**src/rtl/hb_pkg.sv**
```systemverilog
// Shared types and defaults for the lab heartbeat monitor.
package hb_pkg;

    // Per-channel presence state: OFF until one heartbeat, PEND until a second, then ON.
    typedef enum logic [1:0] {
        OFF  = 2'd0,
        PEND = 2'd1,
        ON   = 2'd2
    } hb_state_t;

    localparam int N_COMPS_DEF = 5;
    localparam int TIMEOUT_DEF = 1000;

endpackage

```
**src/rtl/hb_channel.sv**
```systemverilog
// One heartbeat line: synchroniser, rising-edge detect, presence FSM and timeout counter.
module hb_channel
    import hb_pkg::*;
#(
    parameter int TIMEOUT = TIMEOUT_DEF,
    parameter int CNT_W   = $clog2(TIMEOUT)
) (
    input  logic clk,
    input  logic rst_n,
    input  logic hb,
    output logic online
);

    localparam logic [CNT_W-1:0] LAST = CNT_W'(TIMEOUT - 1);

    logic             sync1_q, sync2_q, prev_q;
    logic             edge_w;
    hb_state_t        state_q;
    logic [CNT_W-1:0] cnt_q;
    logic             online_q;

    // Two-flop synchroniser followed by a delayed copy for edge detection.
    always_ff @(posedge clk or negedge rst_n) begin
        if (!rst_n) begin
            sync1_q <= 1'b0;
            sync2_q <= 1'b0;
            prev_q  <= 1'b0;
        end else begin
            sync1_q <= hb;
            sync2_q <= sync1_q;
            prev_q  <= sync2_q;
        end
    end

    // A level held high yields exactly one heartbeat.
    assign edge_w = sync2_q & ~prev_q;

    // Presence FSM; an edge always beats a timeout landing in the same cycle.
    always_ff @(posedge clk or negedge rst_n) begin
        if (!rst_n) begin
            state_q  <= OFF;
            cnt_q    <= '0;
            online_q <= 1'b0;
        end else begin
            case (state_q)
                OFF: begin
                    cnt_q    <= '0;
                    online_q <= 1'b0;
                    if (edge_w) state_q <= PEND;
                end
                PEND: begin
                    if (edge_w) begin
                        state_q  <= ON;
                        cnt_q    <= '0;
                        online_q <= 1'b1;
                    end else if (cnt_q == LAST) begin
                        state_q  <= OFF;
                        cnt_q    <= '0;
                        online_q <= 1'b0;
                    end else begin
                        cnt_q    <= cnt_q + 1'b1;
                        online_q <= 1'b0;
                    end
                end
                ON: begin
                    if (edge_w) begin
                        cnt_q    <= '0;
                        online_q <= 1'b1;
                    end else if (cnt_q == LAST) begin
                        state_q  <= OFF;
                        cnt_q    <= '0;
                        online_q <= 1'b0;
                    end else begin
                        cnt_q    <= cnt_q + 1'b1;
                        online_q <= 1'b1;
                    end
                end
                default: begin
                    state_q  <= OFF;
                    cnt_q    <= '0;
                    online_q <= 1'b0;
                end
            endcase
        end
    end

    assign online = online_q;

endmodule

```
**src/rtl/comp_heartbeat_monitor.sv**
```systemverilog
// Top: one hb_channel per lab computer, online vector plus a registered change pulse.
module comp_heartbeat_monitor
    import hb_pkg::*;
#(
    parameter int N_COMPS = N_COMPS_DEF,
    parameter int TIMEOUT = TIMEOUT_DEF
) (
    input  logic               clk,
    input  logic               rst_n,
    input  logic [N_COMPS-1:0] hb,
    output logic [N_COMPS-1:0] comps,
    output logic               change
);

    localparam int CNT_W = $clog2(TIMEOUT);

    logic [N_COMPS-1:0] online_w;
    logic [N_COMPS-1:0] comps_prev_q;
    logic               change_q;

    for (genvar i = 0; i < N_COMPS; i++) begin : g_ch
        hb_channel #(
            .TIMEOUT (TIMEOUT),
            .CNT_W   (CNT_W)
        ) u_ch (
            .clk    (clk),
            .rst_n  (rst_n),
            .hb     (hb[i]),
            .online (online_w[i])
        );
    end

    // Compare against last cycle's vector; any number of toggles gives one pulse.
    always_ff @(posedge clk or negedge rst_n) begin
        if (!rst_n) begin
            comps_prev_q <= '0;
            change_q     <= 1'b0;
        end else begin
            comps_prev_q <= online_w;
            change_q     <= |(online_w ^ comps_prev_q);
        end
    end

    assign comps  = online_w;
    assign change = change_q;

endmodule

```
**config.mk**
```make
export PLATFORM = asap7
export DESIGN_NAME = comp_heartbeat_monitor
export DESIGN_NICKNAME = d
export VERILOG_FILES = /design/src/rtl/hb_pkg.sv /design/src/rtl/hb_channel.sv /design/src/rtl/comp_heartbeat_monitor.sv
export SDC_FILE = /design/constraint.sdc
export NUM_CORES = 1
export LEC_CHECK = 0
export BUFFER_PORTS_ARGS = -buffer_cell BUFx2_ASAP7_75t_R
export CAP_MARGIN = 40
export CORE_ASPECT_RATIO = 1.1
export CORE_MARGIN = 3
export CORE_UTILIZATION = 30
export CORNER = BC
export DETAILED_ROUTE_END_ITERATION = 6
export PLACE_DENSITY_LB_ADDON = 0.15
export SLEW_MARGIN = 10
export SYNTH_ARGS = -nofsm -noshare
export SYNTH_HDL_FRONTEND = slang
export SYNTH_SLANG_ARGS = --single-unit
```
**constraint.sdc**
```tcl
# times in ps, capacitances in fF
create_clock -name clk -period 330 [get_ports clk]
set_clock_uncertainty 10 [all_clocks]
set_input_delay 16.5 -clock clk [delete_from_list [all_inputs] [get_ports clk]]
set_output_delay 16.5 -clock clk [all_outputs]
set_load 2 [all_outputs]
```
==> results of run 1 <==
[cell type report]
| class | instances | area, um2 | area share (%) |
|---|---|---|---|
| Timing Repair Buffer | 39 | 2.916 | 4.465 |
| Tap cell | 102 | 2.974 | 4.555 |
| Inverter | 29 | 1.268 | 1.942 |
| Multi-Input combinational cell | 200 | 20.03 | 30.68 |
| Tie cell | 86 | 3.762 | 5.760 |
| Sequential cell | 86 | 32.60 | 49.92 |
| Clock buffer | 13 | 1.575 | 2.411 |
| Clock inverter | 2 | 0.1750 | 0.2679 |
[worst min-delay path by stage]
stage          start                        endpoint  slack [ps]  cells past startpoint
4_1_cts        hb[0]  g_ch[0].u_ch.sync1_q$_DFF_PN0_         0.5                      5
6_report       hb[0]  g_ch[0].u_ch.sync1_q$_DFF_PN0_           3                      5
5_1_grt        hb[0]  g_ch[0].u_ch.sync1_q$_DFF_PN0_         0.7                      5
3_5_place_dp   hb[2]  g_ch[2].u_ch.sync1_q$_DFF_PN0_           8                      1
3_3_place_gp   hb[2]  g_ch[2].u_ch.sync1_q$_DFF_PN0_           8                      1
2_1_floorplan  rst_n                change$_DFF_PN0_         -10                      0
[kinds of logic (layout without fill, tap and decap cells)]
group	count (synthesis)	in the layout	share of synthesized area [%]
AO/OA/AOI/OAI	34	34	6.667
XOR/XNOR	19	19	5.551
buffers and inverters	41	83	4.037
flip-flops	86	86	59.39
other	1	86	0.07968
AND/OR/NAND/NOR	147	147	24.28
[power by group]
group	total [uW]	switching [uW]	internal, uW
Combinational	276	122	154
Sequential	418	60.2	358
Clock	251	131	120
[routing by layer]
metal  part of all wire (%)  global-route usage [%]  vias to the layer above
M1                        -                       -                     1262
M2                       45                   6.115                     1858
M3                       47                   4.832                       86
M4                      5.0                  0.9376                       19
M5                      3.6                   1.340                        0
M6                        0                       0                        0
M7                        0                       0                        -
[layout by cell type, fill, tap and decap left out]
cell / instances
AND2x2_ASAP7_75t_R: 19
AND3x1_ASAP7_75t_R: 46
AO21x1_ASAP7_75t_R: 7
AO32x1_ASAP7_75t_R: 4
BUFx12_ASAP7_75t_R: 1
BUFx2_ASAP7_75t_R: 39
BUFx4_ASAP7_75t_R: 9
BUFx6f_ASAP7_75t_R: 1
BUFx8_ASAP7_75t_R: 2
DFFASRHQNx1_ASAP7_75t_R: 86
INVx1_ASAP7_75t_R: 29
INVx4_ASAP7_75t_R: 2
NAND2x1_ASAP7_75t_R: 33
NOR2x1_ASAP7_75t_R: 3
OA211x2_ASAP7_75t_R: 7
OA21x2_ASAP7_75t_R: 7
OAI21x1_ASAP7_75t_R: 9
OR2x2_ASAP7_75t_R: 10
OR2x4_ASAP7_75t_R: 1
OR3x1_ASAP7_75t_R: 17
OR4x1_ASAP7_75t_R: 6
OR4x2_ASAP7_75t_R: 2
OR5x1_ASAP7_75t_R: 10
TIEHIx1_ASAP7_75t_R: 86
XOR2x2_ASAP7_75t_R: 19
[flip-flops by register name, summed over array words and instances (netlist names)]
register and flops:
g_ch.u_ch.cnt_q 50, g_ch.u_ch.sync2_q 5, g_ch.u_ch.state_q 10, comps_prev_q 5
g_ch.u_ch.sync1_q 5, g_ch.u_ch.online 5, g_ch.u_ch.prev_q 5, change 1
[worst min-delay path: cells and delay by family]
family                 cells  cell delay (ps)
buffers and inverters      5               58
[through the flow]
step / total power [uW] / std cells
after floorplan: 676.4 / 413
after global placement: 697.6 / 516
after detailed placement: 699.2 / 516
after CTS: 956.1 / 556
after global routing: 983.5 / 557
final: 946.0 / 557
[what timing repair did]
action                     4_1_cts  5_1_grt
setup buffers                    0        0
hold buffers                    25        1
hold endpoints to repair        38        1
setup endpoints to repair        0        0
gates resized for setup          0        0
==> results by stage, run 1 <==
Clock tree:
- After clock tree synthesis, the clock-pin slew on the worst setup and hold paths is 19 ps.
- Clock tree synthesis found a total of 86 sinks.
- In this run the deepest clock path goes through 2 buffers.
- The clock tree synthesis step divided the H-tree into 3 levels.
- The root buffer cell chosen for the clock tree is BUFx4_ASAP7_75t_R.
- The clock buffer count from CTS is 9.
- For the worst-skew pair, the clock arrives at the later sink with an insertion delay of 48 ps.
- The clock tree from TritonCTS is built.

STA:
- The max-slew violation total from the final report is 0.
- The headroom to the max-slew limit is 64.96%.
- After layout, the worst setup slack is 117.9 ps.
- The pin slew with the least headroom to its limit is 112.1 ps.
- The number of hold-slack violations in the final timing report was 0.
- The setup-violating endpoint count in the final report is 0.
- The clock period could shrink to 212.1 ps.
- After routing, the total negative slack on setup checks comes to 0 ps.
- The final-layout worst hold slack is 2.917 ps.
- The fmax is 4715 MHz.
- Setup repair after global routing left no endpoint under its margin.
- The final cycle utilization of the critical path is 64.27%.

Flow run:
- The max-cap check violation count is 0.

Setup path:
- Among all stages on the critical path, the largest delay is contributed by DFFASRHQNx1_ASAP7_75t_R.
- The worst register-to-register path begins at g_ch[2].u_ch.cnt_q[5]$_DFF_PN0_.
- STA classifies the critical path endpoint as a register.
- Counting buffers and inverters, the worst setup path is 4 cells deep.
- For the worst setup path, the data arrival time is 247 ps.
- At the worst endpoint, the required time is approximately 360 ps.
- Along the worst path, the maximum fanout reaches 10.
- The launching element type of the critical path is a register.
- The worst setup path startpoint is g_ch[2].u_ch.cnt_q[5]$_DFF_PN0_.
- Following the worst setup path forward leads to its endpoint at g_ch[2].u_ch.cnt_q[8]$_DFF_PN0_.
- For this run, the slowest stage of the critical path takes 53 ps.
- The most used cell along the critical path is OA211x2_ASAP7_75t_R.
- By startpoint and endpoint, the worst setup path is classified as reg -> reg.
- Setup slack on the worst reg-to-reg path comes out at 118 ps.
- The endpoint identified for the worst register-to-register timing path is g_ch[2].u_ch.cnt_q[8]$_DFF_PN0_.
- Traced cell by cell, the critical path runs through OR4x2 -> OR4x1 -> OA211x2 -> OA211x2.
- Measured in cells, the most critical reg-to-reg path has a length of 4.
- Together, buffers and inverters on the worst path number 0.
- The kind of cell adding the most delay to the critical path is compound AO/OA/AOI/OAI gates.

Routing:
- The count of TritonRoute iterations in the first routing pass is 2.
- The DRC violation count after routing is 0.
- The count of nets left with antenna violations after detail routing is 0.
- After detailed routing, the wire length on M2 is 359 um.
- After detailed routing, the average wire length per cell comes to 1.440 um.
- For this block, the initial DRC count from the detailed router was 64.
- After detailed routing, the total wire length is 802 um.
- The routed length on M4 is about 40 um.
- The length of routed M3 wiring is 373 um.
- Dividing the detail-routed via count by the number of cells gives between 5 and 6.
- Across all layers, the routed design uses 3225 vias.

Yosys:
- Counting instances in the post-synthesis netlist gives the leading cell types as 86 x DFFASRHQNx1_ASAP7_75t_R, 46 x AND3x1_ASAP7_75t_R, 33 x NAND2x1_ASAP7_75t_R.
- The proportion of synthesized chip area in sequential cells is 59.39%.
- For this run, the number of Yosys warnings is 1.
- The number of distinct library cells after synthesis is 21.
- Synthesis produced 328 cells.
- In the post-synthesis netlist, the cell with the most instances is DFFASRHQNx1_ASAP7_75t_R.
- The async set or reset register ratio after synthesis is between 90% and 100%.
- The synthesized netlist occupies a cell area of 54.89 um2.
- A synthesized cell averages 0.1674 um2.
- The dominant synthesized flop cell is DFFASRHQNx1_ASAP7_75t_R.
- Summed over all instances, the cell type with the most area after synthesis is DFFASRHQNx1_ASAP7_75t_R.
- The synthesized design contains 86 register bits.
- The top cell type's share of synthesized area is 59.39%.
- By area the synthesized netlist is led by DFFASRHQNx1_ASAP7_75t_R 59%, AND3x1_ASAP7_75t_R 7.3%, XOR2x2_ASAP7_75t_R 5.6%.

Cells and area:
- The fraction of final layout cells with drive strength greater than 1 is between 20% and 30%.
- The layout has 864 filler cells.
- Compared with the post-synthesis result, the final layout area differs by 18.96%.
- The net count of the finished layout is 458.
- The total inserted antenna cells is 0.
- Cells fill 36.90% of the core in the end.
- The final instance area is 65.30 um2.

Die:
- The initial utilization of the core area, before any placement, comes to 31.02%.
- The die is roughly 19 um wide.
- Row generation in the floorplan step produced 51 rows.
- The die area is 381.5 um2.
- The core region is 177.0 um2.
- The top-level I/O count is 13.
- From bottom edge to top edge, the die measures just over 20 um.

Outcome:
- The run finished with clean final reports.

Placement:
- The number of I/O port buffers is 12.
- The pre-CTS setup slack is 120.5 ps.
- Detailed placement finished with a half-perimeter wire length of 551.7 um.
- In this run the cell area measured after placement is between 60 and 70 um2.
- The routability congestion estimate is 0.5178.

Power and ir drop:
- The leakage power is approximately 0.027 uW.
- In this run the power density over the cells is about 14000 mW/mm2.
- Across the VDD grid, the largest voltage drop is 2369 uV.

GRT:
- The maximum number of pins on one net before global-route repair is between 50 and 60.
- The first global-routing pass estimated 1369 um of wire.
- The number of global-route vias before repair is 2973.
- The all-layer global routing usage is 2.690%.
- The global-route congestion overflow total is 0.

Hold path:
- The path class of the lowest-slack min-delay path is in -> reg.
Note: power is estimated with default switching activity, not from simulation.
==> run 2: changes to the inputs <==
--- a/config.mk
+++ b/config.mk
@@ -5,6 +5,7 @@
 export SDC_FILE = /design/constraint.sdc
 export NUM_CORES = 1
 export LEC_CHECK = 0
+export ABC_AREA = 1
 export BUFFER_PORTS_ARGS = -buffer_cell BUFx2_ASAP7_75t_R
 export CAP_MARGIN = 40
 export CORE_ASPECT_RATIO = 1.1
==> constraint.sdc (replaced) <==
# times in ps, capacitances in fF
create_clock -name clk -period 180 [get_ports clk]
set_clock_uncertainty 10 [all_clocks]
set_input_delay 9 -clock clk [delete_from_list [all_inputs] [get_ports clk]]
set_output_delay 9 -clock clk [all_outputs]
set_load 2 [all_outputs]
==> results by stage, run 2 <==
Outcome:
- The run finished with clean final reports.

Yosys:
- The number of distinct library cells after synthesis is 23.
- Yosys attributes the largest share of cell area to DFFASRHQNx1_ASAP7_75t_R 53%, NOR2x1_ASAP7_75t_R 11%, XOR2x2_ASAP7_75t_R 7.1%.
- DFFASRHQNx1_ASAP7_75t_R is the most common cell in the netlist.
- Each instance of the synthesized netlist takes up on average between 0.15 and 0.2 um2.
- The dominant synthesized flop cell is DFFASRHQNx1_ASAP7_75t_R.
- The async set or reset register ratio after synthesis is 100.0%.
- The count of yosys warnings during synthesis is 1.
- Summed over its instances, the top area cell type makes up 53.34% of the synthesized netlist area.
- For this run, the register share of the synthesized area comes to a little over half.
- The post-synthesis instance area is 61.12 um2.
- The largest area contributor in the netlist is DFFASRHQNx1_ASAP7_75t_R.
- Synthesis produced a netlist whose cell count is 380.
- The register bit count reported by yosys is 86.
- By count the netlist is led by 86 x DFFASRHQNx1_ASAP7_75t_R, 74 x NOR2x1_ASAP7_75t_R, 52 x INVx1_ASAP7_75t_R.

Placement:
- The HPWL reported at the end of detailed placement is 629.7 um.
- The routability congestion estimate is 0.5018.
- Prior to clock tree synthesis, the placed netlist has a worst setup slack of 6.122 ps.
- During placement, the flow inserted port buffers numbering 12.

Routing:
- For this run, design rule violations remaining after detail routing come to 0.
- The detailed-route via count is 3367.
- Detailed routing placed a total of roughly 45 um of wire on M4.
- The final layout contains routed wiring with a total length of just under 900 um.
- For this run, the detailed router's first-pass iteration total came to 3.
- In this run, the number of DRC markers left after iteration 0 of detailed routing was 75.
- The M2 layer wirelength in the final routing is ~380 um.
- The via density per instance is 5.196.
- The wire length per cell after detailed routing is 1.344 um.
- The length of routed M3 wiring is between 400 and 500 um.
- The detail route stage leaves a number of antenna-violating nets equal to 0.

Die:
- The width of the die is 19.61 um.
- The region available for standard cell placement spans 197.6 um2.
- The effective utilization at floorplan is 30.93%.
- The die covers 411.2 um2.
- During I/O placement, the number of pins put on the boundary was 13.
- The die is 20.97 um tall.
- After floorplanning, the core was divided into 54 placement rows.

Setup path:
- Across all register-to-register paths, the minimum setup slack is ~4.8 ps.
- The launching element type of the critical path is a register.
- The kind of cell adding the most delay to the critical path is simple AND/OR/NAND/NOR gates.
- The signal arrival time at the worst endpoint is 200 ps.
- Along the worst path, the maximum fanout reaches 4.
- The sum of buffers and inverters on the critical path is 0.
- Traced cell by cell, the critical path runs through NOR2x2 -> NAND2x1 -> NOR2x1 -> NAND2x1 -> XNOR2x2 -> NOR2x2.
- The kind of end point of the critical path is a register.
- The largest single stage delay on the critical path is 55 ps.
- STA puts the critical path data required time at 205 ps.
- The endpoint of the worst-slack reg-to-reg timing path is g_ch[0].u_ch.cnt_q[9]$_DFF_PN0_.
- In this run the critical register-to-register path is launched from g_ch[0].u_ch.cnt_q[0]$_DFF_PN0_.
- The worst setup path category is reg -> reg.
- The slowest library cell on the worst path is DFFASRHQNx1_ASAP7_75t_R.
- The number of cell instances on the worst register-to-register path is 6.
- The instance count on the critical path is 6.

Cells and area:
- The fraction of final layout cells with drive strength greater than 1 is between 20% and 30%.
- From synthesis to final layout, the design area changed by 22.33%.
- The number of flip-flops under the largest register name is 50.
- Leaving out fill and tap cells, the most frequent cells in the layout are 86 x DFFASRHQNx1_ASAP7_75t_R, 86 x TIEHIx1_ASAP7_75t_R, 74 x NOR2x1_ASAP7_75t_R.
- In the final layout, the registers with the most flip-flops are g_ch.u_ch.cnt_q (50), g_ch.u_ch.state_q (10).
- The most flop-heavy register is g_ch.u_ch.cnt_q.
- The net count of the finished layout is 542.
- 0 antenna diodes ended up in the layout.

Clock tree:
- The CTS sink count is 86.
- The number of instances resized during post-cts repair is 0.
- Buffers inserted during clock tree synthesis total 9.
- The master cell of the clock root buffer is BUFx4_ASAP7_75t_R.
- Clock latency on the worst-skew pair, taken at its later pin, is 49 ps.
- The clock passes through at most 2 buffers.
- The deepest level of the CTS H-tree is 3.
- Clock-pin slew was measured on the worst setup and hold paths at approximately 20 ps.
- TritonCTS built the clock tree.

Hold path:
- The path with the worst hold slack has its endpoint at g_ch[4].u_ch.sync1_q$_DFF_PN0_.
- The worst hold path belongs to the class in -> reg.
- Along the worst hold path, the cell count comes to 6.
- The hold path startpoint is hb[4].

STA:
- The fmax is around 5700 MHz.
- In the finished design, the share of the clock period the worst path needs comes to 97.31%.
- Setup repair after global routing left no endpoint under its margin.
- At the pin with the least slew margin, the transition time is around 78 ps.
- After layout, the worst setup slack is roughly 4.8 ps.
- Adding up every negative setup slack in the final design gives 0 ps.
- Subtracting the final worst setup slack from the clock period gives between 150 and 200 ps.
- Setup violations remaining at the end of the flow were counted as 0.
- The max-slew violation total from the final report is 0.
- The number of hold-slack violations in the final timing report is 0.
- In this run the tightest slew margin relative to its limit is 75.66%.

Power and ir drop:
- The leakage power is 0.03349 uW.
- The worst-case IR drop observed on VDD is 6763 uV.
- In this run the power density over the cells is 28460 mW/mm2.
- The completed layout was analyzed and its total power is 2128 uW.

GRT:
- The maximum number of pins on one net before global-route repair is 26.
- The first global-routing pass estimated 1485 um of wire.
- The number of global-route vias before repair is 3290.
- The global-route congestion overflow total is 0.
- The all-layer global routing usage is 2.744%.

Flow run:
- Across the run, the number of max-cap violations was 0.
[run 2: final cells by class]
type / count / area [um2]
repair buffers: 64 / 5.088
multi-input cells: 234 / 25.72
clock buffers: 13 / 1.793
fillers: 953 / 122.9
tie cells: 86 / 3.762
flip-flops and latches: 86 / 32.60
inverters: 54 / 2.391
well taps: 108 / 3.149
clock inverters: 3 / 0.2624
[run 2: report_power, final]
group          internal (uW)  switching [uW]
Sequential               706             109
Clock                    267             257
Combinational            376             413
[run 2: worst max-delay path by stage]
stage | from | to | slack [ps]
after global routing | g_ch[0].u_ch.cnt_q[0]$_DFF_PN0_ | g_ch[0].u_ch.cnt_q[8]$_DFF_PN0_ | 0.02
after CTS | g_ch[0].u_ch.cnt_q[0]$_DFF_PN0_ | g_ch[0].u_ch.cnt_q[8]$_DFF_PN0_ | 3
after global placement | g_ch[0].u_ch.cnt_q[0]$_DFF_PN0_ | g_ch[0].u_ch.cnt_q[7]$_DFF_PN0_ | 8
after floorplan | g_ch[2].u_ch.cnt_q[0]$_DFF_PN0_ | g_ch[2].u_ch.cnt_q[3]$_DFF_PN0_ | 9
after detailed placement | g_ch[0].u_ch.cnt_q[0]$_DFF_PN0_ | g_ch[0].u_ch.cnt_q[8]$_DFF_PN0_ | 6
final | g_ch[0].u_ch.cnt_q[0]$_DFF_PN0_ | g_ch[0].u_ch.cnt_q[9]$_DFF_PN0_ | 5
[run 2: metrics by stage]
stage                     hold slack (ps)  area, um2  util [%]  cells
after CTS                           3.442      74.59     37.75    646
after global routing                4.415      74.77     37.83    648
after global placement             0.2377      70.28     35.56    599
after detailed placement           0.2272      70.28     35.56    599
after floorplan                    -17.90      64.84         -    465
final                               6.531      74.77     37.83    648
[run 2: layer usage]
layer  track usage (%)  vias up  share of wire, %
M1                   -     1374                 -
M2               5.884     1908                43
M3               5.337       65                49
M4               1.007       20               5.2
M5               1.186        0               2.8
M6                   0        0                 0
M7                   0        -                 0
[run 2: repair_timing]
item	in CTS	in global routing
setup buffers	0	2
endpoints found under the hold margin	75	0
endpoints found under the setup margin	0	14
hold buffers	31	0
[run 2: cells by family after synthesis]
logic type / share of synthesized area, %
xor+xnor: 10.50
compound gates: 7.490
buf+inv: 4.509
flops: 53.34
simple gates: 24.09
other cells: 0.07156
[run 2: worst min-delay path, stage by stage]
cell and delay, ps:
BUFx2_ASAP7_75t_R 10, BUFx2_ASAP7_75t_R 12, BUFx2_ASAP7_75t_R 12, BUFx2_ASAP7_75t_R 12
BUFx2_ASAP7_75t_R 12, BUFx2_ASAP7_75t_R 12
